<file path="src/rtl/fg_prog_sequencer.sv">
// ============================================================================
// Module   : fg_prog_sequencer
// Brief    : Floating-gate program sequencer: scan-in address, then
//            measure / inject until the target code or pulse limit is reached.
// Revision : 1.0  initial release
// ============================================================================
`default_nettype none

module fg_prog_sequencer #(
    parameter int ISL_W      = 2,
    parameter int ROW_W      = 4,
    parameter int COL_W      = 4,
    parameter int CODE_W     = 10,
    parameter int PULSE_CYC  = 16,
    parameter int MAX_PULSES = 64
) (
    input  logic              clk,
    input  logic              rst,
    input  logic              cmd_valid,
    output logic              cmd_ready,
    input  logic [ISL_W-1:0]  cmd_island,
    input  logic [ROW_W-1:0]  cmd_row,
    input  logic [COL_W-1:0]  cmd_col,
    input  logic [CODE_W-1:0] cmd_target,
    output logic              sel_sclk,
    output logic              sel_sdata,
    output logic              sel_latch,
    output logic              inj_en,
    output logic              meas_req,
    input  logic              meas_ack,
    input  logic [CODE_W-1:0] meas_code,
    output logic              done,
    output logic [1:0]        status
);

    localparam int c_AW   = ISL_W + ROW_W + COL_W;
    localparam int c_SC_W = $clog2(2 * c_AW);
    localparam int c_PC_W = $clog2(MAX_PULSES + 1);
    localparam int c_IC_W = $clog2(PULSE_CYC + 1);

    localparam logic [c_SC_W-1:0] c_SHIFT_LAST = c_SC_W'(2 * c_AW - 1);
    localparam logic [c_PC_W-1:0] c_PULSE_MAX  = c_PC_W'(MAX_PULSES);
    localparam logic [c_IC_W-1:0] c_INJ_LAST   = c_IC_W'(PULSE_CYC - 1);

    localparam logic [2:0] c_ST_IDLE  = 3'd0;
    localparam logic [2:0] c_ST_SHIFT = 3'd1;
    localparam logic [2:0] c_ST_LATCH = 3'd2;
    localparam logic [2:0] c_ST_MEAS  = 3'd3;
    localparam logic [2:0] c_ST_CMP   = 3'd4;
    localparam logic [2:0] c_ST_INJ   = 3'd5;
    localparam logic [2:0] c_ST_DONE  = 3'd6;

    logic [2:0]        r_state;
    logic [c_AW-1:0]   r_addr;
    logic [CODE_W-1:0] r_target;
    logic [CODE_W-1:0] r_code;
    logic [c_SC_W-1:0] r_shift_cnt;
    logic [c_PC_W-1:0] r_pulse_cnt;
    logic [c_IC_W-1:0] r_inj_cnt;
    logic [c_AW-1:0]   w_addr;

    assign w_addr = {cmd_island, cmd_row, cmd_col};

    always_ff @(posedge clk) begin
        if (rst) begin
            r_state     <= c_ST_IDLE;
            cmd_ready   <= 1'b1;
            sel_sclk    <= 1'b0;
            sel_sdata   <= 1'b0;
            sel_latch   <= 1'b0;
            inj_en      <= 1'b0;
            meas_req    <= 1'b0;
            done        <= 1'b0;
            status      <= 2'b00;
            r_addr      <= '0;
            r_target    <= '0;
            r_code      <= '0;
            r_shift_cnt <= '0;
            r_pulse_cnt <= '0;
            r_inj_cnt   <= '0;
        end else begin
            case (r_state)
                c_ST_IDLE: begin
                    if (cmd_valid) begin
                        r_addr      <= w_addr;
                        r_target    <= cmd_target;
                        r_pulse_cnt <= '0;
                        r_shift_cnt <= '0;
                        sel_sclk    <= 1'b0;
                        sel_sdata   <= w_addr[c_AW-1];
                        cmd_ready   <= 1'b0;
                        r_state     <= c_ST_SHIFT;
                    end
                end
                c_ST_SHIFT: begin
                    if (r_shift_cnt == c_SHIFT_LAST) begin
                        sel_sclk  <= 1'b0;
                        sel_sdata <= 1'b0;
                        sel_latch <= 1'b1;
                        r_state   <= c_ST_LATCH;
                    end else begin
                        r_shift_cnt <= r_shift_cnt + 1'b1;
                        sel_sclk    <= ~sel_sclk;
                        // Advance to the next bit only after its high clock phase
                        if (sel_sclk) begin
                            r_addr    <= r_addr << 1;
                            sel_sdata <= r_addr[c_AW-2];
                        end
                    end
                end
                c_ST_LATCH: begin
                    sel_latch <= 1'b0;
                    meas_req  <= 1'b1;
                    r_state   <= c_ST_MEAS;
                end
                c_ST_MEAS: begin
                    if (meas_ack) begin
                        r_code   <= meas_code;
                        meas_req <= 1'b0;
                        r_state  <= c_ST_CMP;
                    end
                end
                c_ST_CMP: begin
                    if (r_code >= r_target) begin
                        done    <= 1'b1;
                        status  <= (r_pulse_cnt == '0) ? 2'b10 : 2'b00;
                        r_state <= c_ST_DONE;
                    end else if (r_pulse_cnt == c_PULSE_MAX) begin
                        done    <= 1'b1;
                        status  <= 2'b01;
                        r_state <= c_ST_DONE;
                    end else begin
                        inj_en    <= 1'b1;
                        r_inj_cnt <= '0;
                        r_state   <= c_ST_INJ;
                    end
                end
                c_ST_INJ: begin
                    if (r_inj_cnt == c_INJ_LAST) begin
                        inj_en      <= 1'b0;
                        r_pulse_cnt <= r_pulse_cnt + 1'b1;
                        meas_req    <= 1'b1;
                        r_state     <= c_ST_MEAS;
                    end else begin
                        r_inj_cnt <= r_inj_cnt + 1'b1;
                    end
                end
                c_ST_DONE: begin
                    done      <= 1'b0;
                    cmd_ready <= 1'b1;
                    r_state   <= c_ST_IDLE;
                end
                default: begin
                    sel_sclk  <= 1'b0;
                    sel_sdata <= 1'b0;
                    sel_latch <= 1'b0;
                    inj_en    <= 1'b0;
                    meas_req  <= 1'b0;
                    done      <= 1'b0;
                    cmd_ready <= 1'b1;
                    r_state   <= c_ST_IDLE;
                end
            endcase
        end
    end

endmodule

`default_nettype wire
</file>
<file path="config.mk">
export PLATFORM = asap7
export DESIGN_NAME = fg_prog_sequencer
export DESIGN_NICKNAME = d
export VERILOG_FILES = /design/src/rtl/fg_prog_sequencer.sv
export SDC_FILE = /design/constraint.sdc
export NUM_CORES = 1
export LEC_CHECK = 0
export BUFFER_PORTS_ARGS = -buffer_cell BUFx2_ASAP7_75t_R
export CAP_MARGIN = 20
export CELL_PAD_IN_SITES_DETAIL_PLACEMENT = 1
export CELL_PAD_IN_SITES_GLOBAL_PLACEMENT = 1
export CORE_AREA = 1.2 1.2 10.1 12.5
export CORNER = TC
export CTS_CLUSTER_DIAMETER = 15
export DETAILED_ROUTE_END_ITERATION = 8
export DIE_AREA = 0 0 11.3 13.7
export GPL_ROUTABILITY_DRIVEN = 0
export PLACE_DENSITY_LB_ADDON = 0.1
export SLEW_MARGIN = 20
export SYNTH_ARGS = -nofsm -noshare
export SYNTH_HDL_FRONTEND = slang
export SYNTH_SLANG_ARGS = --single-unit
</file>
<file path="constraint.sdc">
# times in ps, capacitances in fF
create_clock -name clk -period 360 [get_ports clk]
set_input_delay 18 -clock clk [delete_from_list [all_inputs] [get_ports clk]]
set_output_delay 18 -clock clk [all_outputs]
set_load 5 [all_outputs]
</file>
==> results of run 1 <==
## worst reg2reg max path, stage by stage (launching register included)
cell      delay, ps
DFFHQNx1         96
INVx1            46
OR3x1            81
NOR2x1           25
AO21x1           20
OA211x2          26
## cell families after synthesis
| group | count (synthesis) | synth area share, % |
|---|---|---|
| AOI/OAI and AO/OA | 102 | 27.7 |
| buffers and inverters | 54 | 6.93 |
| DFF | 58 | 38.7 |
| xor gates and xnor gates | 7 | 2.63 |
| and+or+nand+nor | 116 | 24.0 |
## Yosys cell counts, types with 3 or more instances
| cell | count | share of area, % |
|---|---|---|
| AO21x1 | 14 | 2.8 |
| AND3x1 | 12 | 2.4 |
| OA21x2 | 10 | 2.3 |
| OR2x2 | 11 | 2.2 |
| DFFHQNx1 | 58 | 39 |
| INVx1 | 34 | 3.4 |
| AOI221x1 | 3 | 1.4 |
| NAND2x1 | 31 | 6.2 |
| NOR2x1 | 16 | 3.2 |
| OR3x1 | 14 | 2.8 |
| OA211x2 | 36 | 9.6 |
| AO32x1 | 6 | 1.6 |
| XOR2x2 | 4 | 1.5 |
| AND4x1 | 5 | 1.2 |
| AND2x2 | 16 | 3.2 |
| BUFx3 | 3 | 0.60 |
| BUFx2 | 16 | 2.7 |
| OR4x1 | 5 | 1.2 |
| AOI21x1 | 12 | 3.2 |
| OAI21x1 | 7 | 1.9 |
| AO22x1 | 5 | 1.5 |
## stage by stage
stage          std cells  hold slack, ps  setup slack, ps  util [%]  power [mW]
6_report             478            4.26             55.2      51.9       0.486
5_1_grt              478           0.282             43.4      51.9       0.503
3_3_place_gp         449            51.6             56.0      49.3       0.358
3_5_place_dp         449            51.9             54.1      49.3       0.358
2_1_floorplan        337            36.9             70.1         -       0.340
4_1_cts              478            2.05             56.8      51.9       0.491
## final timing paths
path                 endpoint  slack (ps)
setup / recovery    r_addr[3]          55
hold / removal    r_target[8]           4
setup reg to reg    r_addr[3]          55
hold reg to reg     cmd_ready          52
## where the power goes
group	total, mW	internal, mW	switching (mW)	leakage, nW
Sequential	0.231	0.216	0.0148	12.9
Combinational	0.122	0.0603	0.0612	29.6
Clock	0.134	0.0666	0.0674	1.74
## layer usage
| metal | share of wire [%] | up-vias | track usage, % |
|---|---|---|---|
| M7 | 0 | - | 0 |
| M6 | 0 | 0 | 0 |
| M5 | 5.5 | 0 | 3.95 |
| M4 | 5.1 | 38 | 1.77 |
| M3 | 48 | 98 | 13.2 |
| M2 | 42 | 1707 | 14.9 |
| M1 | - | 1290 | - |
## area by class of cell
class / instances / share of cell area [%]
Clock inverter: 2 / 0.287
Timing Repair Buffer: 64 / 9.40
Sequential cell: 58 / 33.3
Multi-Input combinational cell: 225 / 46.8
Inverter: 34 / 2.92
Clock buffer: 13 / 2.64
Tap cell: 82 / 4.70
## timing repair
| item | in CTS | in global routing |
|---|---|---|
| endpoints found under the hold margin | 19 | 0 |
| setup buffers | 0 | 0 |
| hold buffers | 14 | 0 |
## sequential cells by signal, indices dropped and copies added (netlist names)
signal       cells
status           2
sel_sclk         1
sel_latch        1
cmd_ready        1
r_shift_cnt      5
r_state          3
meas_req         1
r_inj_cnt        5
sel_sdata        1
r_addr           9
done             1
inj_en           1
r_code          10
r_pulse_cnt      7
r_target        10
==> results.txt, run 1 <==
Setup-failing EPs final: 0
Largest net degree at the start of global routing: 22
Final Instance Area: 50.9 sq um
Multi-input logic area: 23.8 sq um
First-pass GRT wire length: 1390 microns
Worst slew pin tran: 129 ps
DRC errors left: 0
Filler cells: 721
FP Rows: 41
Setup crit start: r_state[2]
Setup TNS: 0 ps
Clock buffer depth: 2
Clk Latency, worst-skew pair: 61 ps
Kind of critical path: flop to flop
Max-Cap Viols: 0
Clock skew: 3.51 ps
DR WL/cell: 1.77 microns
Primary FF master, synth: DFFHQNx1
Fraction of registers with async set/reset: 0%
CTS Buf Count: 9
Maximum clock frequency: 3280 MHz
PwrDens: 9560 nW/um^2
Fin crit period: 305 ps
GRT Overall Usage: 6.90%
CP Launch Type: flop
Final slew viol count: 0
Unrepaired setup endpoints after global routing: false
Syn Std Cell Area: 43.7 sq um
Clock sinks: 58
H-Tree Depth: 3
#FFs+latches synth: 58
Ant diodes: 0
Vias in the first global route: 3,082
Synth cell types: 35
Post-CTS resize count: 0
Register area share after synthesis: 38.7%
Leakage power: 44.2 nW
Status: finished clean
Boundary Pins: 43
Total gr overflow: 0
Worst-path fanout max: 15
Relative slew slack: 59.8%
Syn Inst Count: 337
CP required: 409 ps
Core Region: 98.0 sq um
Share of layout cells above drive strength 1: 41.4%
Hold wc startpoint: cmd_target[8]
Die area: 155 sq um
Clock root buffer master: BUFx4
Max stage delay on crit path: 96 ps
Most frequent cells in the layout: BUFx2, DFFHQNx1, OA211x2
Syn avg cell area: 0.130 sq um
First DRT Iteration DRCs: 95
DR vias: 3,133
Drt pass-1 iters: 4
Area Overhead vs Synth: 16.3%
Final Hold Vio Count: 0
DP HPWL: 614 microns
Buf/Inv on CP: 1
Fin nets: 426
Peak VDD IR: 2.72 mV
Reg2reg start: r_state[2]
M3 Routed Length: 404 microns
IO Port Bufs: 42
Yosys warnings: 1
Routed WL: 848 microns
Hold Path Class: input pin to flop
Worst path depth: 5
CTS tree: built
M2 wire length: 353 microns
Register area: 16.9 sq um
Critical path endpoint category: flop
Slowest CP cell: DFFHQNx1
Crit-path cells: INVx1 -> OR3x1 -> NOR2x1 -> AO21x1 -> OA211x2
Number of vias per cell: 6.55
Initial Util: 44.6%
Fin crit share: 84.7%
DIE HEIGHT: 13.7 microns
Top cell family by delay on the critical path: simple AND/OR/NAND/NOR gates
M4 wire len: 43 microns
Worst Path Arrival: 354 ps
Post-Syn Nets: 371
Die Width: 11.3 microns
DRT antenna net count: 0
Commonest non-fill, non-tap cell in the layout: BUFx2
Clk slew on worst S/H paths: 20 ps
Reg2Reg Depth: 5
Post-DP Area: 48.3 sq um
Hold path cells: 3
(Power assumes the default switching activity.)
==> inputs of run 2 (changes only) <==
==> constraint.sdc (replaced) <==
# times in ps, capacitances in fF
create_clock -name clk -period 310 [get_ports clk]
set_input_delay 15.5 -clock clk [delete_from_list [all_inputs] [get_ports clk]]
set_output_delay 15.5 -clock clk [all_outputs]
set_load 5 [all_outputs]
==> results.txt, run 2 (synthesized netlist as in run 1, its figures left out) <==
Status: finished clean
Die area: 155 sq um (unchanged)
Critical path endpoint category: flop
Clock sinks: 58 (unchanged)
Worst slew pin tran: 88.3 ps (-40.2 ps)
R2R Setup Slk: 23 ps (-32 ps)
Hold Path Class: input pin to flop
Area Overhead vs Synth: 20.2%
Maximum clock frequency: 3490 MHz (+6.3%)
CTS Buf Count: 9 (unchanged)
Largest regs: r_code x10, r_target x10, r_addr x9
DP HPWL: 621 microns (+1.2%)
Unrepaired setup endpoints after global routing: false
Final slew viol count: 0 (unchanged)
Clk Latency, worst-skew pair: 62 ps (about the same)
DRC errors left: 0 (unchanged)
FP Rows: 41 (unchanged)
Clock skew: 3.94 ps (+0.431 ps)
Relative slew slack: 72.4% (+13 points)
Die Width: 11.3 microns (unchanged)
Worst-path fanout max: 6 (-9)
PwrDens: 11,000 nW/um^2 (+15%)
Initial Util: 44.6% (unchanged)
Vias in the first global route: 3,118 (+1.2%)
Number of vias per cell: 6.49 (-0.98%)
Sw Pwr: 0.171 mW (+19%)
Seq pwr share: 46.0% (-1.5 points)
Leakage power: 46.6 nW (+5.5%)
Ant diodes: 0 (unchanged)
Core Region: 98.0 sq um (unchanged)
Buf/Inv on CP: 0 (-1)
Drt pass-1 iters: 4 (unchanged)
Setup crit start: r_target[8]
Most frequent CP cell: OA211x2
Worst setup margin: 23.3 ps (-31.9 ps)
Routed WL: 882 microns (+4.0%)
Crit-path cells: XNOR2x1 -> OA211x2 -> OA211x2 -> OA21x2 -> OR3x1 -> AO32x1
Clk slew on worst S/H paths: 19 ps (about the same)
Share of layout cells above drive strength 1: 44.2% (+2.8 points)
Commonest non-fill, non-tap cell in the layout: BUFx2
Slowest CP cell: DFFHQNx1
# Post-CTS Setup Buffers: 0 (unchanged)
Final hold slack: 3.40 ps (-0.862 ps)
Fin crit period: 287 ps (-18.1 ps)
Fin crit share: 92.5% (+7.8 points)
Post-Layout Cell Count: 498 (+4.2%)
Reg2reg start: r_target[8]
DIE HEIGHT: 13.7 microns (unchanged)
CP Launch Type: flop
Int Pwr: 0.409 mW (+19%)
Clock buffer depth: 2 (unchanged)
Fin util: 53.6% (+1.8 points)
Filler cells: 723 (+0.28%)
Setup-failing EPs final: 0 (unchanged)
H-Tree Depth: 3 (unchanged)
Combinational cell fraction of total power: 25.8% (+0.8 points)
Hold wc startpoint: cmd_valid
Setup TNS: 0 ps (unchanged)
Max-Cap Viols: 0 (unchanged)
Boundary Pins: 43 (unchanged)
Top cell family by delay on the critical path: compound AO/OA/AOI/OAI gates
Total gr overflow: 0 (unchanged)
Max stage delay on crit path: 70 ps (-26 ps)
Post-place setup slack: 22.3 ps (-31.8 ps)
Largest net degree at the start of global routing: 44 (+100%)
DRT antenna net count: 0 (unchanged)
Worst Path Arrival: 343 ps (-11 ps)
Clock root buffer master: BUFx4
DR WL/cell: 1.77 microns (-0.17%)
Final Hold Vio Count: 0 (unchanged)
Sw Share: 29.4% (about the same)
CP required: 367 ps (-42 ps)
Placed Instances: 456 (+1.6%)
CTS tree: built
GRT Overall Usage: 7.13% (+0.23 points)
Peak VDD IR: 3.12 mV (+15%)
IO Port Bufs: 42 (unchanged)
Clk pwr share: 28.2% (+0.7 points)
First DRT Iteration DRCs: 71 (-25%)
Kind of critical path: flop to flop
Fin nets: 445 (+4.5%)
DR vias: 3,232 (+3.2%)
First-pass GRT wire length: 1430 microns (+3.1%)
Most frequent cells in the layout: BUFx2, DFFHQNx1, OA211x2
[run 2: tightest hold or removal path: stages]
cell and delay, ps:
BUFx2 20, AO32x1 25, AND2x2 18
[run 2: through the flow]
step / total power [mW] / area [sq um]
2_1_floorplan: 0.395 / 43.7
3_3_place_gp: 0.419 / 49.1
3_5_place_dp: 0.420 / 49.1
4_1_cts: 0.581 / 51.7
5_1_grt: 0.600 / 52.6
6_report: 0.580 / 52.6
[run 2: routing by layer]
layer,track usage [%],vias to the layer above,routed length (microns)
M6,0,0,0
M2,15.8,1741,358
M5,2.76,0,34
M3,13.7,129,429
M7,0,-,0
M4,2.77,32,59
M1,-,1330,-
[run 2: layout make-up]
cell class                      count  area, sq um  area share (%)
Clock buffer                       15         1.53            2.91
Clock inverter                      1       0.0729           0.139
Inverter                           34         1.49            2.83
Timing Repair Buffer               83         6.39            12.1
Sequential cell                    58         16.9            32.2
Multi-Input combinational cell    225         23.8            45.3
Tap cell                           82         2.39            4.55
[run 2: timing repair]
| action | in CTS | in global routing |
|---|---|---|
| hold buffers | 14 | 12 |
| endpoints found under the hold margin | 15 | 12 |
| resized for setup | 0 | 0 |
[run 2: path summary, 6_finish.rpt]
path,endpoint,depth (start not counted)
hold / removal,r_addr[0],3
setup / recovery,r_inj_cnt[1],6
setup reg to reg,r_inj_cnt[1],6
hold reg to reg,cmd_ready,1
[run 2: power groups by stage]
| stage | clock network (mW) | logic (mW) | registers, mW |
|---|---|---|---|
| 6_report | 0.164 | 0.149 | 0.267 |
| 5_1_grt | 0.174 | 0.158 | 0.268 |
| 4_1_cts | 0.166 | 0.148 | 0.267 |
| 3_5_place_dp | 0 | 0.144 | 0.276 |
| 3_3_place_gp | 0 | 0.143 | 0.275 |
| 2_1_floorplan | 0 | 0.123 | 0.273 |
==> inputs of run 3 (changes only) <==
--- a/config.mk
+++ b/config.mk
@@ -14,7 +14,6 @@
 export CTS_CLUSTER_DIAMETER = 15
 export DETAILED_ROUTE_END_ITERATION = 8
 export DIE_AREA = 0 0 11.3 13.7
-export GPL_ROUTABILITY_DRIVEN = 0
 export PLACE_DENSITY_LB_ADDON = 0.1
 export SLEW_MARGIN = 20
 export SYNTH_ARGS = -nofsm -noshare
==> constraint.sdc (replaced) <==
# times in ps, capacitances in fF
create_clock -name clk -period 270 [get_ports clk]
set_input_delay 13.5 -clock clk [delete_from_list [all_inputs] [get_ports clk]]
set_output_delay 13.5 -clock clk [all_outputs]
set_load 5 [all_outputs]
==> results.txt, run 3 (synthesized netlist as in run 1, its figures left out) <==
Most Used Layer, Global Route: M3
DRT antenna net count: 0 (unchanged)
Fin crit period: 264 ps (-22.6 ps)
Final hold slack: 2.54 ps (-0.855 ps)
Critical path endpoint category: flop
Die area: 155 sq um (unchanged)
DP HPWL: 680 microns (+9.5%)
CP required: 326 ps (-41 ps)
GRT Overall Usage: 7.71% (+0.58 points)
Setup crit start: r_code[8]
Clock root buffer master: BUFx4
Worst-path fanout max: 6 (unchanged)
First DRT Iteration DRCs: 69 (-2.8%)
PwrDens: 12,700 nW/um^2 (+16%)
Leakage power: 53.0 nW (+14%)
Post-DP Area: 51.4 sq um (+4.6%)
M3 GRT Util: 16.1% (+2.4 points)
Status: finished clean
M2 wire length: 363 microns (+1.4%)
Fin nets: 476 (+7.0%)
Fin util: 56.9% (+3.2 points)
Drt pass-1 iters: 3 (-1)
Number of vias per cell: 6.44 (-0.81%)
Final Hold Vio Count: 0 (unchanged)
DR WL/cell: 1.79 microns (+0.84%)
Commonest non-fill, non-tap cell in the layout: BUFx2
Unrepaired setup endpoints after global routing: false
Relative slew slack: 71.3% (-1.1 points)
Clock skew: 4.35 ps (+0.412 ps)
Ant diodes: 0 (unchanged)
GP Congestion: 0.554
Core Region: 98.0 sq um (unchanged)
Worst Path Arrival: 320 ps (-24 ps)
Die Width: 11.3 microns (unchanged)
Kind of critical path: flop to flop
Total gr overflow: 0 (unchanged)
CP Launch Type: flop
Initial Util: 44.6% (unchanged)
DRC errors left: 0 (unchanged)
Largest net degree at the start of global routing: 27 (-39%)
Clock buffer depth: 2 (unchanged)
M4 wire len: 49 microns (-17%)
Area Overhead vs Synth: 27.4%
Clk Latency, worst-skew pair: 61 ps (about the same)
R2R Setup Slk: 6 ps (-17 ps)
Most frequent cells in the layout: BUFx2, DFFHQNx1, BUFx3
Hold wc startpoint: cmd_row[2]
M3 Routed Length: 497 microns (+16%)
Routed WL: 943 microns (+6.9%)
Final slew viol count: 0 (unchanged)
Worst slew pin tran: 91.7 ps (+3.41 ps)
Peak VDD IR: 3.89 mV (+25%)
DIE HEIGHT: 13.7 microns (unchanged)
GR Layer Usage M2: 15.9% (+0.13 points)
Max-Cap Viols: 0 (unchanged)
Hold Path Class: input pin to flop
IO Port Bufs: 42 (unchanged)
Boundary Pins: 43 (unchanged)
Clk slew on worst S/H paths: 19 ps (about the same)
Reg2reg start: r_code[8]
First-pass GRT wire length: 1540 microns (+8.0%)
FP Rows: 41 (unchanged)
CTS tree: built
Share of layout cells above drive strength 1: 48.4% (+4.2 points)
Fin crit share: 97.8% (+5.3 points)
Vias in the first global route: 3,375 (+8.2%)
DR vias: 3,399 (+5.2%)
Setup-failing EPs final: 0 (unchanged)
H-Tree Depth: 3 (unchanged)
Maximum clock frequency: 3790 MHz (+8.6%)
CTS Buf Count: 9 (unchanged)
Largest regs: r_code x10, r_target x10, r_addr x9
Clock sinks: 58 (unchanged)
Final Instance Area: 55.7 sq um (+6.0%)
M4 usage: 2.48% (-0.29 points)
-- run 3: cell type report --
type,count,area (sq um)
Clock buffer,15,1.84
Fill cell,735,42.3
Inverter,34,1.49
Multi-Input combinational cell,225,23.8
Sequential cell,58,16.9
Tap cell,82,2.39
Timing Repair Buffer,114,9.29
-- run 3: worst max-delay path: stages (launching register included) --
cell	delay, ps
DFFHQNx1	60
XNOR2x1	25
OA211x2	38
OA211x2	36
OA21x2	21
OR3x2	44
AO221x1	33
-- run 3: power breakdown --
group	switching, mW	leakage, nW	internal (mW)
clock	0.0912	2.34	0.123
combinational	0.0920	37.7	0.101
sequential	0.0153	12.9	0.288
total	0.199	53.0	0.512
-- run 3: timing repair --
action	4_1_cts	5_1_grt
endpoints found under the setup margin	4	12
gates resized for setup	1	1
pin swaps	0	2
setup buffers	0	4
endpoints found under the hold margin	19	1
hold buffers	28	1
-- run 3: per-stage QoR --
step	std cells	power (mW)	TNS (ps)	setup WS, ps
6_report	528	0.710	0	5.95
5_1_grt	528	0.733	0	0.957
4_1_cts	523	0.711	0	1.38
3_5_place_dp	480	0.495	0	2.61
3_3_place_gp	480	0.493	0	5.11
2_1_floorplan	337	0.455	-28.9	-17.6
-- run 3: final timing paths --
path | to | depth (start not counted)
hold / removal | r_addr[6] | 3
hold reg to reg | cmd_ready | 1
setup / recovery | r_inj_cnt[2] | 6
setup reg to reg | r_inj_cnt[2] | 6
-- run 3: per-layer routing --
metal | up-vias | share of wire, %
M7 | - | 0
M6 | 0 | 0
M5 | 0 | 3.5
M4 | 37 | 5.2
M3 | 111 | 53
M2 | 1859 | 38
M1 | 1392 | -
